[src/rtl/regfile_pkg.sv]
// regfile_pkg: shared encodings, default widths and reset-pattern helper for regfile_mp
package regfile_pkg;
  localparam int INIT_ZERO = 0;
  localparam int INIT_PATTERN = 1;
  localparam int DEF_DATA_W = 32;
  localparam int DEF_ADDR_W = 5;
  localparam int DEF_NUM_RD = 2;
  localparam int DEF_CNT_W = 2;
  function automatic logic [31:0] init_val(input int i, input int depth);
    return (i < depth - 2) ? 32'(10 * i + 1) : (i == depth - 2) ? 32'd0 : 32'd10;
  endfunction
endpackage

[src/rtl/regfile_scoreboard.sv]
// regfile_scoreboard: per-register pending-write counters, sticky overflow and per-port busy lookup
module regfile_scoreboard
  import regfile_pkg::*;
#(
  parameter int ADDR_W = DEF_ADDR_W,
  parameter int NUM_RD = DEF_NUM_RD,
  parameter int CNT_W = DEF_CNT_W,
  parameter int ZERO_REG = 1,
  parameter int BYPASS = 1
) (
  input  logic                     clk,
  input  logic                     reset,
  input  logic [NUM_RD*ADDR_W-1:0] rd_addr,
  input  logic                     wr_en,
  input  logic [ADDR_W-1:0]        wr_addr,
  input  logic                     iss_en,
  input  logic [ADDR_W-1:0]        iss_addr,
  output logic [NUM_RD-1:0]        rd_busy,
  output logic                     ovf
);
  localparam int DEPTH = 2 ** ADDR_W;
  localparam logic [CNT_W-1:0] CNT_MAX = '1;
  logic [CNT_W-1:0] cnt_q [DEPTH];
  logic [CNT_W-1:0] cnt_d [DEPTH];
  logic ovf_q, ovf_d;
  always_comb begin
    ovf_d = ovf_q;
    for (int r = 0; r < DEPTH; r++) begin
      cnt_d[r] = cnt_q[r];
      if (ZERO_REG != 0 && r == 0)
        cnt_d[r] = '0;
      else if (iss_en && iss_addr == ADDR_W'(r) && !(wr_en && wr_addr == ADDR_W'(r))) begin
        if (cnt_q[r] == CNT_MAX) ovf_d = 1'b1;
        else cnt_d[r] = cnt_q[r] + 1'b1;
      end else if (wr_en && wr_addr == ADDR_W'(r) && !(iss_en && iss_addr == ADDR_W'(r)) && cnt_q[r] != '0)
        cnt_d[r] = cnt_q[r] - 1'b1;
    end
  end
  always_ff @(posedge clk) begin
    if (reset) begin
      for (int i = 0; i < DEPTH; i++) cnt_q[i] <= '0;
      ovf_q <= 1'b0;
    end else begin
      cnt_q <= cnt_d;
      ovf_q <= ovf_d;
    end
  end
  assign ovf = ovf_q;
  for (genvar p = 0; p < NUM_RD; p++) begin : g_busy
    logic [ADDR_W-1:0] a;
    assign a = rd_addr[p*ADDR_W +: ADDR_W];
    // the final pending value is forwarded this cycle, so the reader need not stall
    assign rd_busy[p] = cnt_q[a] != '0 &&
                        !(BYPASS != 0 && wr_en && wr_addr == a && cnt_q[a] == CNT_W'(1));
  end
endmodule

[src/rtl/regfile_mp.sv]
// regfile_mp: multi-read-port register file with optional bypass, zero register and pending-write scoreboard
module regfile_mp
  import regfile_pkg::*;
#(
  parameter int DATA_W = DEF_DATA_W,
  parameter int ADDR_W = DEF_ADDR_W,
  parameter int NUM_RD = DEF_NUM_RD,
  parameter int ZERO_REG = 1,
  parameter int BYPASS = 1,
  parameter int INIT_MODE = INIT_ZERO,
  parameter int CNT_W = DEF_CNT_W
) (
  input  logic                     clk,
  input  logic                     reset,
  input  logic [NUM_RD*ADDR_W-1:0] rd_addr,
  output logic [NUM_RD*DATA_W-1:0] rd_data,
  output logic [NUM_RD-1:0]        rd_busy,
  input  logic                     wr_en,
  input  logic [ADDR_W-1:0]        wr_addr,
  input  logic [DATA_W-1:0]        wr_data,
  input  logic                     iss_en,
  input  logic [ADDR_W-1:0]        iss_addr,
  output logic                     ovf
);
  localparam int DEPTH = 2 ** ADDR_W;
  logic [DATA_W-1:0] mem_q [DEPTH];
  always_ff @(posedge clk) begin
    if (reset) begin
      for (int i = 0; i < DEPTH; i++)
        mem_q[i] <= ((ZERO_REG != 0 && i == 0) || INIT_MODE == INIT_ZERO) ? '0 : DATA_W'(init_val(i, DEPTH));
    end else if (wr_en && !(ZERO_REG != 0 && wr_addr == '0))
      mem_q[wr_addr] <= wr_data;
  end
  for (genvar p = 0; p < NUM_RD; p++) begin : g_rd
    logic [ADDR_W-1:0] a;
    logic zero, fwd;
    assign a = rd_addr[p*ADDR_W +: ADDR_W];
    assign zero = ZERO_REG != 0 && a == '0;
    assign fwd = BYPASS != 0 && wr_en && wr_addr == a;
    assign rd_data[p*DATA_W +: DATA_W] = zero ? '0 : fwd ? wr_data : mem_q[a];
  end
  regfile_scoreboard #(
    .ADDR_W(ADDR_W), .NUM_RD(NUM_RD), .CNT_W(CNT_W), .ZERO_REG(ZERO_REG), .BYPASS(BYPASS)
  ) u_sb (
    .clk(clk), .reset(reset), .rd_addr(rd_addr), .wr_en(wr_en), .wr_addr(wr_addr),
    .iss_en(iss_en), .iss_addr(iss_addr), .rd_busy(rd_busy), .ovf(ovf)
  );
endmodule

[config.mk]
export PLATFORM = ihp-sg13g2
export DESIGN_NAME = regfile_mp
export DESIGN_NICKNAME = d
export VERILOG_FILES = /design/src/rtl/regfile_pkg.sv /design/src/rtl/regfile_scoreboard.sv /design/src/rtl/regfile_mp.sv
export SDC_FILE = /design/constraint.sdc
export NUM_CORES = 2
export LEC_CHECK = 0
export ABC_AREA = 1
export BUFFER_PORTS_ARGS = -buffer_cell sg13g2_buf_2
export CAP_MARGIN = 20
export CORE_UTILIZATION = 57
export CTS_CLUSTER_SIZE = 6
export DETAILED_ROUTE_END_ITERATION = 7
export PLACE_DENSITY = 0.79
export SKIP_LAST_GASP = 1
export SLEW_MARGIN = 20
export SYNTH_ARGS = -nofsm -noshare
export SYNTH_HDL_FRONTEND = slang
export SYNTH_SLANG_ARGS = --single-unit
[constraint.sdc]
create_clock -name clk -period 1.4 [get_ports clk]
set_input_delay 0.28 -clock clk [delete_from_list [all_inputs] [get_ports clk]]
set_output_delay 0.28 -clock clk [all_outputs]
set_load 0.005 [all_outputs]
==> results.txt <==
----------------------------------------------------
[Pwr]
  Leakage ... 4.81 µW
  Worst-case vdd ir drop ... 36,900 µV
  Pwr Density ... 539 nW/µm²

[Floorplan]
  Number of primary I/O pins ... 123
  Floorplan die area ... 245,000 µm²
  Die height ... 495 µm
  Width of the die ... 495 µm
  Effective utilization at floorplan ... 0.574
  Placeable Area ... 210,000 µm²
  Number of well-tap cells placed ... 0
  Number of rows created at floorplan ... 121

[Finish]
  Net count, final ... 11,300
  Final non-filler cell area ... 162,000 µm²
  Layout cell share with drive strength beyond 1 ... 0.222
  Area added between synthesis and finish ... 34.3%
  Layout Utilization ... 0.770
  Layout filler cell count ... 7,111
  Non-filler cells, final ... 11,300
  N_diodes ... 0

[Critical path]
  Crit path max-delay cell type ... sg13g2_dfrbpq_2
  FF-to-FF path depth ... 24
  Nature of the critical path startpoint ... flip-flop
  Worst reg2reg path endpoint ... mem_q[27][19]
  Stage delay of the slowest cell on the critical path ... 0.20 ns
  Element type at the critical path end ... flip-flop
  Flop2flop setup slack ... -0.71 ns
  Maximum fanout along the worst path ... 2
  Category of the critical setup timing path ... flip-flop to flip-flop
  Cell family with the largest share of critical-path delay ... buffers and inverters
  Buffers plus inverters on the worst setup path ... 22
  Cell repeated most along the worst path ... sg13g2_buf_1
  CP required ... 1.71 ns
  Worst reg2reg path startpoint ... mem_q[27][19]
  CP Cell Sequence ... buf_1 > buf_1 > buf_1 > buf_1 > buf_1 > buf_1 > buf_1 > buf_1 > buf_1 > buf_1 > buf_1 > buf_1 > buf_1 > buf_1 > buf_1 > buf_1 > buf_1 > buf_1 > buf_1 > buf_1 > buf_1 > buf_1 > nand2_1 > o21ai_1
  Worst Path Arrival ... 2.41 ns

[Global routing]
  Wire length of the first global-routing pass ... 608,000 µm
  Pin count of the biggest net entering global routing ... 17
  Metal2 Usage GRT ... 0.487
  Most used routing layer ... Metal2
  Vias in the first global route ... 72,300
  Initial antenna violation count ... 0
  GR Util Metal4 ... 0.0723
  Global-route Metal3 utilization ... 0.329
  GR Overflow Total ... 0
  Overall routing resource usage ... 0.219

[STA]
  Number of endpoints with negative hold slack in the final report ... 0
  RSZ-0062 raised after global routing ... yes
  Worst Tran Pin Value ... 0.463 ns
  Final period demand of the worst path ... 2.11 ns
  Worst clock skew on the final layout ... 0.0138 ns
  # setup viols final ... 213
  Post-route worst setup slack ... -0.707 ns
  Total count of max-transition violations in the final report ... 0
  Number of max-fanout violations in the final report ... 1
  Portion of the clock cycle consumed by the worst path in the final layout ... 1.50
  Worst slew margin relative to its limit ... 0.815
  Maximum achievable frequency ... 475 MHz

[Place]
  DP Cell Count ... 10,900
  Placed Area ... 141,000 µm²
  Routability congestion estimate from global placement ... 0.613
  Placed wire-length estimate ... 306,000 µm
  Port bufs ... 122
  Pre-CTS setup slack ... -0.864 ns

[Synth]
  Top cell type by total area after synthesis ... sg13g2_dfrbpq_1
  Share of the synthesized area in the top cell type ... 0.429
  Sequential share of the synthesized area ... 0.429
  Synth Register Bits ... 1,055
  Post-synthesis instance area ... 121,000 µm²
  Post-synth cell types ... 38
  Most frequently used flop master after synthesis ... sg13g2_dfrbpq_1
  Synth warn ... 1
  Number of standard cells after synthesis ... 8,594
  Most common library cells after synthesis ... 1,998 x sg13g2_nand2_1, 1,716 x sg13g2_o21ai_1, 1,055 x sg13g2_dfrbpq_1, 921 x sg13g2_a21oi_1, 686 x sg13g2_inv_1
  Main area contributors after synthesis ... sg13g2_dfrbpq_1 43%, sg13g2_o21ai_1 13%, sg13g2_nand2_1 12%
  Synthesized area per cell ... 14.0 µm²
  Cell with the most instances after synthesis ... sg13g2_nand2_1

[Clock tree]
  TritonCTS clock tree ... done
  Worst skew pair latency ... 0.44 ns
  H-tree lvl count ... 5
  Reg clk slew, reported paths ... 0.02 ns
  Sink count of the clock tree ... 1,055
  Buffer levels on the longest clock path ... 4
  Number of buffers created by CTS ... 225
  CTS Root Cell ... sg13g2_buf_16

[Routing]
  Post-route ant nets ... 0
  Number of iterations in the first detailed-routing pass ... 6
  Detail-routed via count per cell ... 7.42
  Total via count after detailed routing ... 83,600
  Number of violations reported at the end of detailed-routing iteration 0 ... 12,800
  DRT Wirelength ... 465,000 µm
  Detailed-route DRC error count ... 0
  Routed WL per cell ... 41.3 µm

[Worst hold path]
  Worst min-delay path startpoint ... wr_data[17]
  Min-Delay Endpoint ... mem_q[25][17]
  Hold Crit Depth ... 3
  Hold/Removal Path Class ... input port to flip-flop

[Flow run]
  Max cap viols ... 0

[Status]
  Run status ... complete, but fails checks
  Violations in the final reports ... max-fanout violations, negative setup slack

----------------------------------------------------
==> how the worst max path moves through the flow <==
stage                          endpoint  depth (start not counted)     startpoint  slack (ns)
final                     mem_q[27][19]                         24  mem_q[27][19]       -0.71
after CTS                   rd_data[51]                         11  mem_q[27][19]       -0.62
after global routing        rd_data[39]                         15     rd_addr[5]       -0.74
after global placement      rd_data[60]                         15     rd_addr[5]       -0.82
after floorplan             rd_data[58]                         12     rd_addr[5]       -0.03
after detailed placement    rd_data[60]                         15     rd_addr[5]       -0.86
==> flip-flops by register name, summed over array words and instances, names as in the netlist <==
register / flops
u_sb.ovf: 1
u_sb.cnt_q: 62
mem_q: 992
==> stage by stage <==
stage / hold WS (ns) / setup TNS, ns / power, µW
floorplan: 0.267 / -0.138 / 45400
global placement: 0.278 / -298.15 / 48500
detailed placement: 0.281 / -346.53 / 48600
CTS: 0.00321 / -31.48 / 85200
global route: -0.0102 / -42.16 / 88000
finish: 0.115 / -42.59 / 87200
==> per-layer routing <==
| layer | share of wire | wire length (µm) | vias to the layer above |
|---|---|---|---|
| Metal2 | 0.37 | 170000 | 37400 |
| Metal1 | - | - | 33600 |
| Metal5 | 0.025 | 11600 | - |
| Metal3 | 0.39 | 180000 | 11200 |
| Metal4 | 0.22 | 103000 | 1259 |
==> cell families (layout without fill, tap and decap cells) <==
logic type             after synthesis  count (layout)  share of synthesized area
XOR/XNOR                             7               7                   0.000843
AND/OR/NAND/NOR                   2965            2965                      0.194
buffers and inverters             1610            3220                      0.146
multiplexers                        14              14                    0.00211
flip-flops                        1055            1055                      0.429
AO/OA/AOI/OAI                     2942            2942                      0.228
other                                1            1055                  0.0000602
==> power by group <==
part	internal [µW]	switching (µW)
logic	3570	5630
registers	41100	125
clock network	25000	11800
total	69700	17500
==> tightest hold or removal path, stage by stage <==
cell,delay [ns]
sg13g2_buf_2,0.12
sg13g2_nand2_1,0.07
sg13g2_o21ai_1,0.04
==> timing repair <==
item	CTS	global route
pin swaps	359	313
hold endpoints to repair	35	3
resized for setup	939	403
endpoints found under the setup margin	74	99
hold buffers	15	2
setup buffers	135	78
==> cells in the final DEF, fill, tap and decap left out, drive strengths merged, types with 14 or more instances in the layout <==
cell type and instances:
nor2 247, and2 20, dlygate4sd3 17, buf 2478, a221oi 32, tiehi 1055
a21o 16, mux2 14, nand3 343, nand2b 92, dfrbpq 1055, a21oi 940
nor3 149, a22oi 238, o21ai 1716, inv 725, nand2 2043, nand3b 14
nor2b 38
==> final cells by class <==
cell class | count | area (µm²) | share of cell area
repair buffers | 2254 | 33000 | 0.204
tie cells | 1055 | 7660 | 0.0473
clock inverters | 1 | 5.44 | 0.0000336
multi-input cells | 5928 | 54100 | 0.334
flip-flops and latches | 1055 | 51800 | 0.320
inverters | 724 | 4350 | 0.0269
clock buffers | 241 | 10900 | 0.0676
Power figures use the tool's default switching activity.
